<file path="config.mk">
export PLATFORM = ihp-sg13g2
export DESIGN_NAME = debug_mem_ctrl_flat
export DESIGN_NICKNAME = d
export VERILOG_FILES = /design/src/rtl/debug_mem_ctrl_if.sv /design/src/rtl/debug_mem_ctrl.sv /design/src/flat_wrapper.sv
export SDC_FILE = /design/constraint.sdc
export NUM_CORES = 1
export LEC_CHECK = 0
export BUFFER_PORTS_ARGS = -buffer_cell sg13g2_buf_4
export CORE_MARGIN = 20
export CORE_UTILIZATION = 35
export DETAILED_ROUTE_END_ITERATION = 6
export HOLD_SLACK_MARGIN = 0.05
export SLEW_MARGIN = 40
export SYNTH_ARGS = -nofsm -noshare
export SYNTH_HDL_FRONTEND = slang
export SYNTH_SLANG_ARGS = --single-unit
</file>
<file path="constraint.sdc">
create_clock -name i_clk -period 2 [get_ports i_clk]
set_input_delay 0.2 -clock i_clk [delete_from_list [all_inputs] [get_ports i_clk]]
set_output_delay 0.2 -clock i_clk [all_outputs]
set_load 0.005 [all_outputs]
</file>
<file path="src/rtl/debug_mem_ctrl_if.sv">
// Bus bundle between the debug controller, the SPI slave and the shared RAM port.
interface debug_mem_ctrl_if #(
    parameter int NB_BITS = 32,
    parameter int NB_ADDR = 10
);
    logic [NB_BITS-1:0] i_cmd;
    logic               i_cmd_valid;
    logic [NB_BITS-1:0] o_spi_data;
    logic [NB_ADDR-1:0] o_mem_addr;
    logic [NB_BITS-1:0] o_mem_data;
    logic               o_mem_we;
    logic [NB_BITS-1:0] i_mem_data;
    logic               o_cpu_halt;
    logic               o_busy;

    // Controller side
    modport slave (
        input  i_cmd, i_cmd_valid, i_mem_data,
        output o_spi_data, o_mem_addr, o_mem_data, o_mem_we, o_cpu_halt, o_busy
    );

    // SPI slave / RAM side driving the controller
    modport master (
        output i_cmd, i_cmd_valid, i_mem_data,
        input  o_spi_data, o_mem_addr, o_mem_data, o_mem_we, o_cpu_halt, o_busy
    );
endinterface

</file>
<file path="src/rtl/debug_mem_ctrl.sv">
// Debug memory controller: decodes SPI command words, assembles write data,
// sequences RAM writes/reads with address auto-increment and owns CPU halt.
module debug_mem_ctrl #(
    parameter int NB_BITS    = 32,
    parameter int NB_ADDR    = 10,
    parameter int RD_LATENCY = 1
) (
    input  logic              i_clk,
    input  logic              i_rst,
    debug_mem_ctrl_if.slave   bus
);

    typedef enum logic [1:0] {
        ST_IDLE,
        ST_WR,
        ST_RD,
        ST_CAP
    } state_t;

    typedef enum logic [1:0] {
        LD_NONE = 2'b00,
        LD_HL   = 2'b01,
        LD_HU   = 2'b10,
        LD_ADDR = 2'b11
    } load_t;

    state_t             state_q, state_d;
    logic [NB_ADDR-1:0] addr_q, addr_d;
    logic [NB_BITS-1:0] wdata_q, wdata_d;
    logic [NB_ADDR-1:0] last_addr_q, last_addr_d;
    logic [NB_BITS-1:0] rdata_q, rdata_d;
    logic [15:0]        wr_count_q, wr_count_d;
    logic               err_halt_q, err_halt_d;
    logic               err_busy_q, err_busy_d;
    logic               halt_q, halt_d;
    logic [1:0]         sel_q, sel_d;
    logic [2:0]         lat_cnt_q, lat_cnt_d;

    logic        cmd_wr;
    logic        cmd_rd;
    load_t       cmd_load;
    logic        cmd_halt;
    logic [1:0]  cmd_sel;
    logic [15:0] cmd_payload;
    logic        busy;

    assign cmd_wr      = bus.i_cmd[31];
    assign cmd_rd      = bus.i_cmd[30];
    assign cmd_load    = load_t'(bus.i_cmd[29:28]);
    assign cmd_halt    = bus.i_cmd[27];
    assign cmd_sel     = bus.i_cmd[26:25];
    assign cmd_payload = bus.i_cmd[15:0];
    assign busy        = (state_q != ST_IDLE);

    // State register and all controller registers
    always_ff @(posedge i_clk or negedge i_rst) begin
        if (!i_rst) begin
            state_q     <= ST_IDLE;
            addr_q      <= '0;
            wdata_q     <= '0;
            last_addr_q <= '0;
            rdata_q     <= '0;
            wr_count_q  <= '0;
            err_halt_q  <= 1'b0;
            err_busy_q  <= 1'b0;
            halt_q      <= 1'b0;
            sel_q       <= '0;
            lat_cnt_q   <= '0;
        end else begin
            state_q     <= state_d;
            addr_q      <= addr_d;
            wdata_q     <= wdata_d;
            last_addr_q <= last_addr_d;
            rdata_q     <= rdata_d;
            wr_count_q  <= wr_count_d;
            err_halt_q  <= err_halt_d;
            err_busy_q  <= err_busy_d;
            halt_q      <= halt_d;
            sel_q       <= sel_d;
            lat_cnt_q   <= lat_cnt_d;
        end
    end

    // Command decode, register updates and next-state sequencing
    always_comb begin
        state_d     = state_q;
        addr_d      = addr_q;
        wdata_d     = wdata_q;
        last_addr_d = last_addr_q;
        rdata_d     = rdata_q;
        wr_count_d  = wr_count_q;
        err_halt_d  = err_halt_q;
        err_busy_d  = err_busy_q;
        halt_d      = halt_q;
        sel_d       = sel_q;
        lat_cnt_d   = lat_cnt_q;

        case (state_q)
            ST_IDLE: begin
                if (bus.i_cmd_valid) begin
                    case (cmd_load)
                        LD_HL:   wdata_d[15:0]  = cmd_payload;
                        LD_HU:   wdata_d[31:16] = cmd_payload;
                        LD_ADDR: begin
                            addr_d     = cmd_payload[NB_ADDR-1:0];
                            wr_count_d = '0;
                            err_halt_d = 1'b0;
                            err_busy_d = 1'b0;
                        end
                        default: ;
                    endcase
                    sel_d  = cmd_sel;
                    halt_d = cmd_halt;
                    // Error flag is applied after an ADDR clear in the same word
                    if (cmd_wr || cmd_rd) begin
                        if (!cmd_halt) begin
                            err_halt_d = 1'b1;
                        end else if (cmd_wr) begin
                            state_d = ST_WR;
                        end else begin
                            state_d   = ST_RD;
                            lat_cnt_d = '0;
                        end
                    end
                end
            end
            ST_WR: begin
                last_addr_d = addr_q;
                addr_d      = addr_q + 1'b1;
                if (wr_count_q != 16'hFFFF) begin
                    wr_count_d = wr_count_q + 16'd1;
                end
                state_d = ST_IDLE;
            end
            ST_RD: begin
                if (lat_cnt_q == 3'(RD_LATENCY - 1)) begin
                    state_d = ST_CAP;
                end else begin
                    lat_cnt_d = lat_cnt_q + 3'd1;
                end
            end
            ST_CAP: begin
                rdata_d     = bus.i_mem_data;
                last_addr_d = addr_q;
                addr_d      = addr_q + 1'b1;
                state_d     = ST_IDLE;
            end
            default: state_d = ST_IDLE;
        endcase

        if (bus.i_cmd_valid && busy) begin
            err_busy_d = 1'b1;
        end
    end

    // RAM port and SPI readback word
    always_comb begin
        bus.o_mem_addr = addr_q;
        bus.o_mem_data = wdata_q;
        bus.o_mem_we   = (state_q == ST_WR);
        bus.o_cpu_halt = halt_q;
        bus.o_busy     = busy;
        case (sel_q)
            2'b00:   bus.o_spi_data = NB_BITS'(addr_q);
            2'b01:   bus.o_spi_data = NB_BITS'(last_addr_q);
            2'b10:   bus.o_spi_data = rdata_q;
            default: bus.o_spi_data = NB_BITS'({err_busy_q, err_halt_q, busy, halt_q,
                                                12'b0, wr_count_q});
        endcase
    end

endmodule

</file>
<file path="src/flat_wrapper.sv">
// flat-port wrapper written by rule: the top's interface ports become plain ports
module debug_mem_ctrl_flat 
#(
    parameter int NB_BITS    = 32,
    parameter int NB_ADDR    = 10,
    parameter int RD_LATENCY = 1
)
  (i_clk, i_rst, bus_i_cmd, bus_i_cmd_valid, bus_i_mem_data, bus_o_spi_data, bus_o_mem_addr, bus_o_mem_data, bus_o_mem_we, bus_o_cpu_halt, bus_o_busy);
  debug_mem_ctrl_if #(.NB_BITS(NB_BITS), .NB_ADDR(NB_ADDR)) bus_i ();
  input  logic i_clk;
  input  logic i_rst;
  input wire logic [$bits(bus_i.i_cmd)-1:0] bus_i_cmd;
  input wire logic [$bits(bus_i.i_cmd_valid)-1:0] bus_i_cmd_valid;
  input wire logic [$bits(bus_i.i_mem_data)-1:0] bus_i_mem_data;
  output wire logic [$bits(bus_i.o_spi_data)-1:0] bus_o_spi_data;
  output wire logic [$bits(bus_i.o_mem_addr)-1:0] bus_o_mem_addr;
  output wire logic [$bits(bus_i.o_mem_data)-1:0] bus_o_mem_data;
  output wire logic [$bits(bus_i.o_mem_we)-1:0] bus_o_mem_we;
  output wire logic [$bits(bus_i.o_cpu_halt)-1:0] bus_o_cpu_halt;
  output wire logic [$bits(bus_i.o_busy)-1:0] bus_o_busy;
  assign bus_i.i_cmd = bus_i_cmd;
  assign bus_i.i_cmd_valid = bus_i_cmd_valid;
  assign bus_i.i_mem_data = bus_i_mem_data;
  assign bus_o_spi_data = bus_i.o_spi_data;
  assign bus_o_mem_addr = bus_i.o_mem_addr;
  assign bus_o_mem_data = bus_i.o_mem_data;
  assign bus_o_mem_we = bus_i.o_mem_we;
  assign bus_o_cpu_halt = bus_i.o_cpu_halt;
  assign bus_o_busy = bus_i.o_busy;
  debug_mem_ctrl #(.NB_BITS(NB_BITS), .NB_ADDR(NB_ADDR), .RD_LATENCY(RD_LATENCY)) u_core (.i_clk(i_clk), .i_rst(i_rst), .bus(bus_i));
endmodule
</file>
==> results of run 1 <==
cell families (layout without fill, tap and decap cells):
group	after synthesis	after routing	share of synthesized area
compound gates	56	56	0.0573
xor+xnor	10	10	0.0153
buf+inv	43	210	0.0430
flops	110	110	0.568
mux	107	107	0.226
simple gates	98	98	0.0912
registers in the layout (all words and copies together) (netlist names):
signal	count
u_core.state_q	2
u_core.bus.o_mem_addr	10
u_core.bus.o_mem_data	32
u_core.last_addr_q	10
u_core.lat_cnt_q	3
u_core.wr_count_q	16
u_core.err_halt_q	1
u_core.bus.o_cpu_halt	1
u_core.sel_q	2
u_core.rdata_q	32
u_core.err_busy_q	1
area by class of cell:
type | count | area [µm²] | area share
inverter | 11 | 59.9 | 0.00491
sequential | 110 | 5390 | 0.442
timing repair buffer | 180 | 2280 | 0.187
clock buffer | 17 | 749 | 0.0615
clock inverter | 2 | 10.9 | 0.000893
multi-input combinational | 271 | 3700 | 0.303
where the power goes:
| part | total (mW) | switching (mW) | internal (mW) |
|---|---|---|---|
| combinational | 1.77 | 0.594 | 1.18 |
| sequential | 4.35 | 0.364 | 3.99 |
| clock | 1.82 | 0.620 | 1.20 |
metrics by stage:
step                      std cells  hold slack [ps]  power (mW)  area [µm²]
after floorplan                 424              276        5.25        9490
final                           591             58.3        7.94       12200
after CTS                       591             50.9        8.04       12200
after detailed placement        572              296        6.19       11400
after global routing            591             52.6        8.31       12200
after global placement          572              289        6.14       11400
worst max-delay path by stage:
stage	startpoint	endpoint	slack (ps)	cells after the start
floorplan	u_core.wr_count_q[0]	u_core.wr_count_q[13]	680	8
global placement	u_core.wr_count_q[1]	u_core.wr_count_q[3]	380	6
detailed placement	u_core.wr_count_q[1]	u_core.wr_count_q[3]	330	6
CTS	u_core.wr_count_q[1]	u_core.wr_count_q[3]	310	6
global route	u_core.wr_count_q[1]	u_core.wr_count_q[3]	200	6
finish	u_core.wr_count_q[1]	u_core.wr_count_q[3]	290	6
cell usage after synthesis:
cell,instances,area (µm²)
a21o_1,9,114
a21oi_1,25,227
a22oi_1,2,21.7
and2_1,26,236
and4_1,3,43.5
buf_1,24,174
buf_16,2,90.7
buf_2,4,36.3
buf_8,2,47.2
dfrbpq_1,110,5390
inv_1,11,59.9
mux2_1,97,1760
mux4_1,10,381
nand2_1,8,58.1
nand3_1,12,109
nand3b_1,3,38.1
nand4_1,3,32.7
nor2_1,31,225
nor2_2,1,10.9
nor2b_1,2,18.1
nor3_1,6,54.4
nor4_2,1,21.8
o21ai_1,20,181
or2_1,2,18.1
xnor2_1,6,87.1
xor2_1,4,58.1
metal layers:
| metal | global-route usage | vias up | part of all wire |
|---|---|---|---|
| Metal1 | - | 1921 | - |
| Metal2 | 0.167 | 1622 | 0.57 |
| Metal3 | 0.0974 | 33 | 0.42 |
| Metal4 | 0 | 0 | 0.0071 |
| Metal5 | 0 | - | 0 |
==> results.py, run 1 <==
metrics = {
    "critical_path": {
        "ff2ff_setup_slack_ps": 290,
        "cpMaxStageDelayCell": "nor4_2",
        "cp_max_fo": 8,
        "critPathLaunchType": "register",
        "r2r_end": "u_core.wr_count_q[3]",
        "crit_path_end_kind": "register",
        "slowest_delay_ps": 360,
        "critical_path.cell_chain": "nand4_1, nor4_2, a21o_1, buf_1, a21o_1, a21o_1",
        "crit_required_ps": 2180,
        "reg2reg_from": "u_core.wr_count_q[1]",
        "crit_family": "simple AND/OR/NAND/NOR gates",
        "cp_common_cell": "a21o_1",
        "ff2ff_path_depth": 6,
        "path_buf_inv": 1,
        "path_class": "register to register",
        "crit_arrival_ps": 1890,
    },
    "grt": {
        "grt-ovfl-total": 0,
        "track_usage": 0.0641,
        "grt_max_degree": 17,
        "antenna_found_initial": 0,
        "first_global_vias": 4064,
        "grt_pass1_wl_mm": 30.1,
    },
    "timing": {
        "tightest_slew_ps": 388,
        "setup_tns_ps": 0,
        "period_needed_ps": 1710,
        "max_freq_ghz": 0.585,
        "fin_worst_skew_ps": 5.16,
        "drv_slew": 0,
        "setup_viol": 0,
        "setup_slack_ps": 289,
        "rsz0062_at_grt": "false",
        "finalHoldViolCount": 0,
        "drv_fanout": 1,
        "min_period_over_period": 0.855,
        "slew_headroom": 0.845,
    },
    "detailed_routing": {
        "dr_wl_metal3_mm": 8.30,
        "drc": 0,
        "drtIter0Drc": 134,
        "vias": 3576,
        "avgRoutedWirePerCell_um": 33.1,
        "wl_mm": 19.6,
        "via_per_inst": 6.05,
        "route.metal4.wl_um": 139,
        "wl_metal2_mm": 11.1,
        "dr.pass1.iters": 4,
        "drtAntennaViolNets": 0,
    },
    "placed_design": {
        "dp_hpwl_mm": 15.9,
        "numPortBuffers": 134,
        "gp_congestion": 0.558,
        "dp_slack_ps": 332,
    },
    "layout": {
        "nets": 658,
        "fillCellCount": 1471,
        "n_antenna_cell": 0,
        "utilization": 0.468,
        "layout_common_cells": "buf_4 (134), dfrbpq_1 (110), mux2_1 (97), buf_1 (45), nor2_1 (31)",
        "mostFrequentLayoutCell": "buf_4",
        "syn2layout_area_growth_pct": 28.4,
        "drive_gt1_frac": 0.261,
    },
    "synthesis": {
        "ys_ff_latch": 110,
        "synth_fp_nets": 491,
        "yosys.cell_types.count": 26,
        "ys_warn_count": 1,
        "synth_cells": 424,
        "synth.cell_area_mm2": 0.00949,
        "yosysSeqAreaShare": 0.568,
        "avgSynthCellArea_um2": 22.4,
    },
    "die": {
        "row_count": 42,
        "initial_core_util": 0.364,
        "design.die.area_mm2": 0.0419,
        "die_x_um": 205,
        "pin_count": 144,
        "tap_cells": 0,
        "die_h_um": 205,
        "design.core.area_mm2": 0.0261,
    },
    "clock_network": {
        "cts.repair.resized": 0,
        "clkTransAtPathRegs_ps": 30,
        "clk_latency_ps": 300,
        "cts_hold_buf": 0,
        "postCtsSetupBuffers": 0,
        "clock-sinks": 110,
        "cts_tree": "built",
        "cts-root-buf": "buf_8",
        "clockBufferDepth": 2,
        "cts.htree.levels": 4,
        "cts_inserted_buffers": 17,
    },
    "hold_path": {
        "min_to": "u_core.state_q[1]",
        "hold_path.startpoint": "bus_i_cmd[31]",
        "hold_class": "input pin to register",
        "hold_path_depth": 2,
    },
    "flow_run": {
        "drv_cap": 0,
    },
    "power": {
        "power_density_mw_per_mm2": 652,
        "leakage_nw": 969,
        "max-vdd-ir-drop_uv": 8800,
    },
    "outcome": {
        "status": "finished with violations",
        "violations": "max-fanout violations",
    },
}
(Power assumes the default switching activity.)
==> run 2: changes to the inputs <==
CORE_MARGIN = 24   (was 20)
clock period = 1.7 ns   (was 2 ns; I/O delays follow)
==> results.py, run 2 (synthesis gave the netlist of run 1 again) <==
metrics = {
    "outcome": {
        "status": "finished with violations",
        "violations": "max-fanout violations",
    },
    "placed_design": {
        "dp_hpwl_mm": 16.6,
        "placed_area_mm2": 0.0115,
        "numPortBuffers": 134,
        "gp_congestion": 0.552,
    },
    "detailed_routing": {
        "vias": 3884,
        "drc": 0,
        "via_per_inst": 6.07,
        "dr_wl_metal3_mm": 8.82,
        "avgRoutedWirePerCell_um": 32.7,
        "dr.pass1.iters": 4,
        "wl_mm": 21.0,
        "drtAntennaViolNets": 0,
        "wl_metal2_mm": 11.7,
        "drtIter0Drc": 175,
        "route.metal4.wl_um": 438,
    },
    "die": {
        "pin_count": 144,
        "design.die.area_mm2": 0.0452,
        "row_count": 42,
        "design.core.area_mm2": 0.0261,
        "initial_core_util": 0.363,
        "die_x_um": 213,
        "tap_cells": 0,
        "die_h_um": 213,
    },
    "timing": {
        "tightest_slew_ps": 323,
        "setup_viol": 0,
        "rsz0062_at_grt": "false",
        "finalHoldViolCount": 0,
        "drv_fanout": 1,
        "fin_worst_skew_ps": 11.5,
        "setup_tns_ps": 0,
        "period_needed_ps": 1540,
        "max_freq_ghz": 0.649,
        "min_period_over_period": 0.906,
        "slew_headroom": 0.871,
        "drv_slew": 0,
    },
    "critical_path": {
        "crit_required_ps": 1530,
        "crit_path_end_kind": "output port",
        "critPathLaunchType": "register",
        "reg2reg_from": "u_core.wr_count_q[1]",
        "crit_arrival_ps": 1370,
        "path_class": "register to output port",
        "r2r_end": "u_core.wr_count_q[8]",
        "cp_max_fo": 8,
        "ff2ff_setup_slack_ps": 280,
        "ff2ff_path_depth": 6,
    },
    "grt": {
        "grt_max_degree": 17,
        "first_global_vias": 4114,
        "grt-ovfl-total": 0,
        "antenna_found_initial": 0,
        "grt_pass1_wl_mm": 30.6,
        "track_usage": 0.0604,
    },
    "power": {
        "leakage_nw": 949,
        "max-vdd-ir-drop_uv": 16500,
        "power_density_mw_per_mm2": 730,
    },
    "clock_network": {
        "cts_tree": "built",
        "clk_latency_ps": 300,
        "clkTransAtPathRegs_ps": 30,
        "cts_inserted_buffers": 17,
        "clockBufferDepth": 2,
        "cts-root-buf": "buf_8",
        "cts.htree.levels": 4,
        "clock-sinks": 110,
    },
    "layout": {
        "fillCellCount": 1379,
        "syn2layout_area_growth_pct": 36.3,
        "layout_common_cells": "buf_4 (136), dfrbpq_1 (110), mux2_1 (97), buf_1 (46), dlygate4sd3_1 (41)",
        "n_antenna_cell": 0,
        "mostFrequentLayoutCell": "buf_4",
        "drive_gt1_frac": 0.253,
        "nets": 707,
        "post-route-cell-area_mm2": 0.0129,
    },
    "hold_path": {
        "hold_class": "input pin to register",
        "hold_path.startpoint": "bus_i_cmd[12]",
        "min_to": "u_core.bus.o_mem_data[28]",
        "hold_path_depth": 2,
    },
    "flow_run": {
        "drv_cap": 0,
    },
}
[run 2: how the worst max path moves through the flow]
| stage | from | to | depth (start not counted) |
|---|---|---|---|
| floorplan | u_core.wr_count_q[0] | u_core.wr_count_q[13] | 8 |
| global placement | u_core.state_q[0] | u_core.wr_count_q[6] | 7 |
| detailed placement | u_core.state_q[0] | u_core.wr_count_q[9] | 7 |
| CTS | u_core.state_q[1] | bus_o_mem_we | 6 |
| global route | u_core.state_q[1] | bus_o_mem_we | 6 |
| finish | u_core.state_q[1] | bus_o_mem_we | 6 |
[run 2: through the flow]
| step | hold WS [ps] | utilization | total power [mW] | setup WS [ps] | cells |
|---|---|---|---|---|---|
| after CTS | 51.0 | 0.479 | 9.51 | 69.3 | 614 |
| after detailed placement | 302 | 0.440 | 7.33 | 297 | 580 |
| after global placement | 296 | 0.440 | 7.26 | 332 | 580 |
| after floorplan | 246 | - | 6.17 | 378 | 424 |
| final | 71.3 | 0.495 | 9.45 | 160 | 640 |
| after global routing | 57.3 | 0.495 | 9.86 | 4.12 | 640 |
[run 2: routing by layer]
metal | global-route usage | share of wire | vias to the layer above
Metal5 | 0 | 0 | -
Metal4 | 0 | 0.021 | 0
Metal3 | 0.0932 | 0.42 | 76
Metal2 | 0.155 | 0.56 | 1795
Metal1 | - | - | 2013
[run 2: area by class of cell]
class                      instances  area [µm²]  share of cell area
clock buffer                      17         749              0.0579
clock inverter                     2        10.9            0.000841
inverter                          11        61.7             0.00477
multi-input combinational        271        3700               0.286
sequential                       110        5390               0.416
timing repair buffer             229        3030               0.234
[run 2: repair_timing]
action                                 CTS  global route
endpoints found under the hold margin   15            29
setup buffers                            0             0
hold buffers                            15            26
gates resized for setup                  0             1
setup endpoints to repair                0             1
[run 2: power breakdown]
| group | total [mW] | switching [mW] | internal [mW] |
|---|---|---|---|
| registers | 5.11 | 0.424 | 4.69 |
| clock network | 2.14 | 0.723 | 1.41 |
| logic | 2.20 | 0.759 | 1.44 |
[run 2: critical path: stages (launching register included)]
cell and delay, ps:
dfrbpq_1 240, inv_1 80, nand2_1 190, inv_2 120, buf_1 130, buf_1 170
buf_4 140
==> run 3: changes to the inputs <==
BUFFER_PORTS_ARGS = -buffer_cell sg13g2_buf_1   (was -buffer_cell sg13g2_buf_4)
==> results.py, run 3 (synthesis gave the netlist of run 1 again) <==
metrics = {
    "outcome": {
        "status": "finished with violations",
        "violations": "max-fanout violations",
    },
    "timing": {
        "slew_headroom": 0.865,
        "tightest_slew_ps": 339,
        "setup_viol": 0,
        "finalHoldViolCount": 0,
        "setup_tns_ps": 0,
        "drv_slew": 0,
        "max_freq_ghz": 0.674,
        "period_needed_ps": 1480,
        "setup_slack_ps": 216,
        "rsz0062_at_grt": "false",
        "min_period_over_period": 0.873,
        "fin_worst_skew_ps": 3.20,
        "drv_fanout": 1,
    },
    "grt": {
        "grt_pass1_wl_mm": 30.4,
        "first_global_vias": 4187,
        "track_usage": 0.0607,
        "antenna_found_initial": 0,
        "grt-ovfl-total": 0,
        "grt_max_degree": 17,
    },
    "layout": {
        "drive_gt1_frac": 0.0442,
        "mostFrequentLayoutCell": "buf_1",
        "nets": 700,
        "syn2layout_area_growth_pct": 24.8,
        "post-route-cell-area_mm2": 0.0118,
        "layout_common_cells": "buf_1 (180), dfrbpq_1 (110), mux2_1 (97), dlygate4sd3_1 (33), nor2_1 (31)",
        "final_cells": 633,
        "n_antenna_cell": 0,
    },
    "die": {
        "tap_cells": 0,
        "row_count": 42,
        "pin_count": 144,
        "design.core.area_mm2": 0.0261,
        "design.die.area_mm2": 0.0452,
        "initial_core_util": 0.363,
        "die_h_um": 213,
        "die_x_um": 213,
    },
    "clock_network": {
        "clockBufferDepth": 2,
        "clk_latency_ps": 300,
        "postCtsSetupBuffers": 0,
        "clock-sinks": 110,
        "cts.repair.resized": 0,
        "clkTransAtPathRegs_ps": 30,
        "cts.htree.levels": 4,
        "cts-root-buf": "buf_8",
        "cts_inserted_buffers": 17,
        "cts_tree": "built",
    },
    "hold_path": {
        "hold_path.startpoint": "bus_i_cmd[13]",
        "hold_class": "input pin to register",
    },
    "power": {
        "max-vdd-ir-drop_uv": 22400,
        "leakage_nw": 983,
        "power_density_mw_per_mm2": 756,
    },
    "critical_path": {
        "crit_arrival_ps": 1310,
        "ff2ff_setup_slack_ps": 240,
        "crit_path_end_kind": "output port",
        "reg2reg_from": "u_core.state_q[0]",
        "cp_max_fo": 8,
        "startpoint": "u_core.sel_q[0]",
        "critPathLaunchType": "register",
        "crit_required_ps": 1530,
        "path_class": "register to output port",
    },
    "placed_design": {
        "dp_hpwl_mm": 16.1,
        "gp_congestion": 0.552,
        "dpl.cell_count": 581,
        "numPortBuffers": 134,
        "placed_area_mm2": 0.0105,
        "dp_slack_ps": 261,
    },
    "flow_run": {
        "drv_cap": 0,
    },
    "detailed_routing": {
        "avgRoutedWirePerCell_um": 32.2,
        "drtIter0Drc": 133,
        "drtAntennaViolNets": 0,
        "wl_mm": 20.4,
        "vias": 3871,
        "via_per_inst": 6.12,
        "drc": 0,
        "dr.pass1.iters": 4,
    },
}
run 3: changes by cell type in the layout (fill, tap and decap cells not counted):
cell           change
buf_1            +134
buf_4            -134
dlygate4sd3_1      -8
buf_2              +1
inv_1              +1
inv_2              -1
run 3: final cells by class:
cell class	instances	area, µm²
fill	1475	14300
sequential	110	5390
multi-input combinational	271	3700
timing repair buffer	222	1940
clock buffer	17	749
inverter	11	59.9
clock inverter	2	10.9
run 3: what timing repair did:
item,4_1_cts,5_1_grt
hold buffers,27,6
setup endpoints to repair,0,0
hold endpoints to repair,27,7
run 3: final timing paths:
kind | end | depth (start not counted)
worst max-delay path | bus_o_spi_data[5] | 4
worst min-delay path | u_core.bus.o_mem_data[13] | 2
max in group asynchronous | u_core.bus.o_mem_data[5] | 3
min in group asynchronous | u_core.wr_count_q[0] | 2
worst max register to register | u_core.bus.o_mem_data[22] | 5
worst min register to register | u_core.err_halt_q | 2
run 3: power breakdown:
| group | switching (mW) | internal, mW | total (mW) |
|---|---|---|---|
| logic | 0.711 | 1.02 | 1.73 |
| clock network | 0.712 | 1.41 | 2.13 |
| registers | 0.404 | 4.69 | 5.09 |
run 3: critical path, cell delays in order, from the launching register on:
cell	delay [ps]
dfrbpq_1	280
buf_2	230
buf_2	170
mux4_1	250
buf_1	90
run 3: per-layer routing:
metal / GRT usage / up-vias / wire [µm]
Metal1: - / 2009 / -
Metal2: 0.153 / 1817 / 11300
Metal3: 0.0944 / 45 / 8740
Metal4: 0.00175 / 0 / 291
Metal5: 0 / - / 0
run 3: through the flow:
| stage | total power [mW] | util | hold slack (ps) |
|---|---|---|---|
| final | 8.95 | 0.453 | 71.7 |
| after global routing | 9.38 | 0.453 | 50.4 |
| after CTS | 9.05 | 0.449 | 52.2 |
| after detailed placement | 6.86 | 0.403 | 296 |
| after global placement | 6.80 | 0.403 | 293 |
| after floorplan | 6.17 | - | 246 |
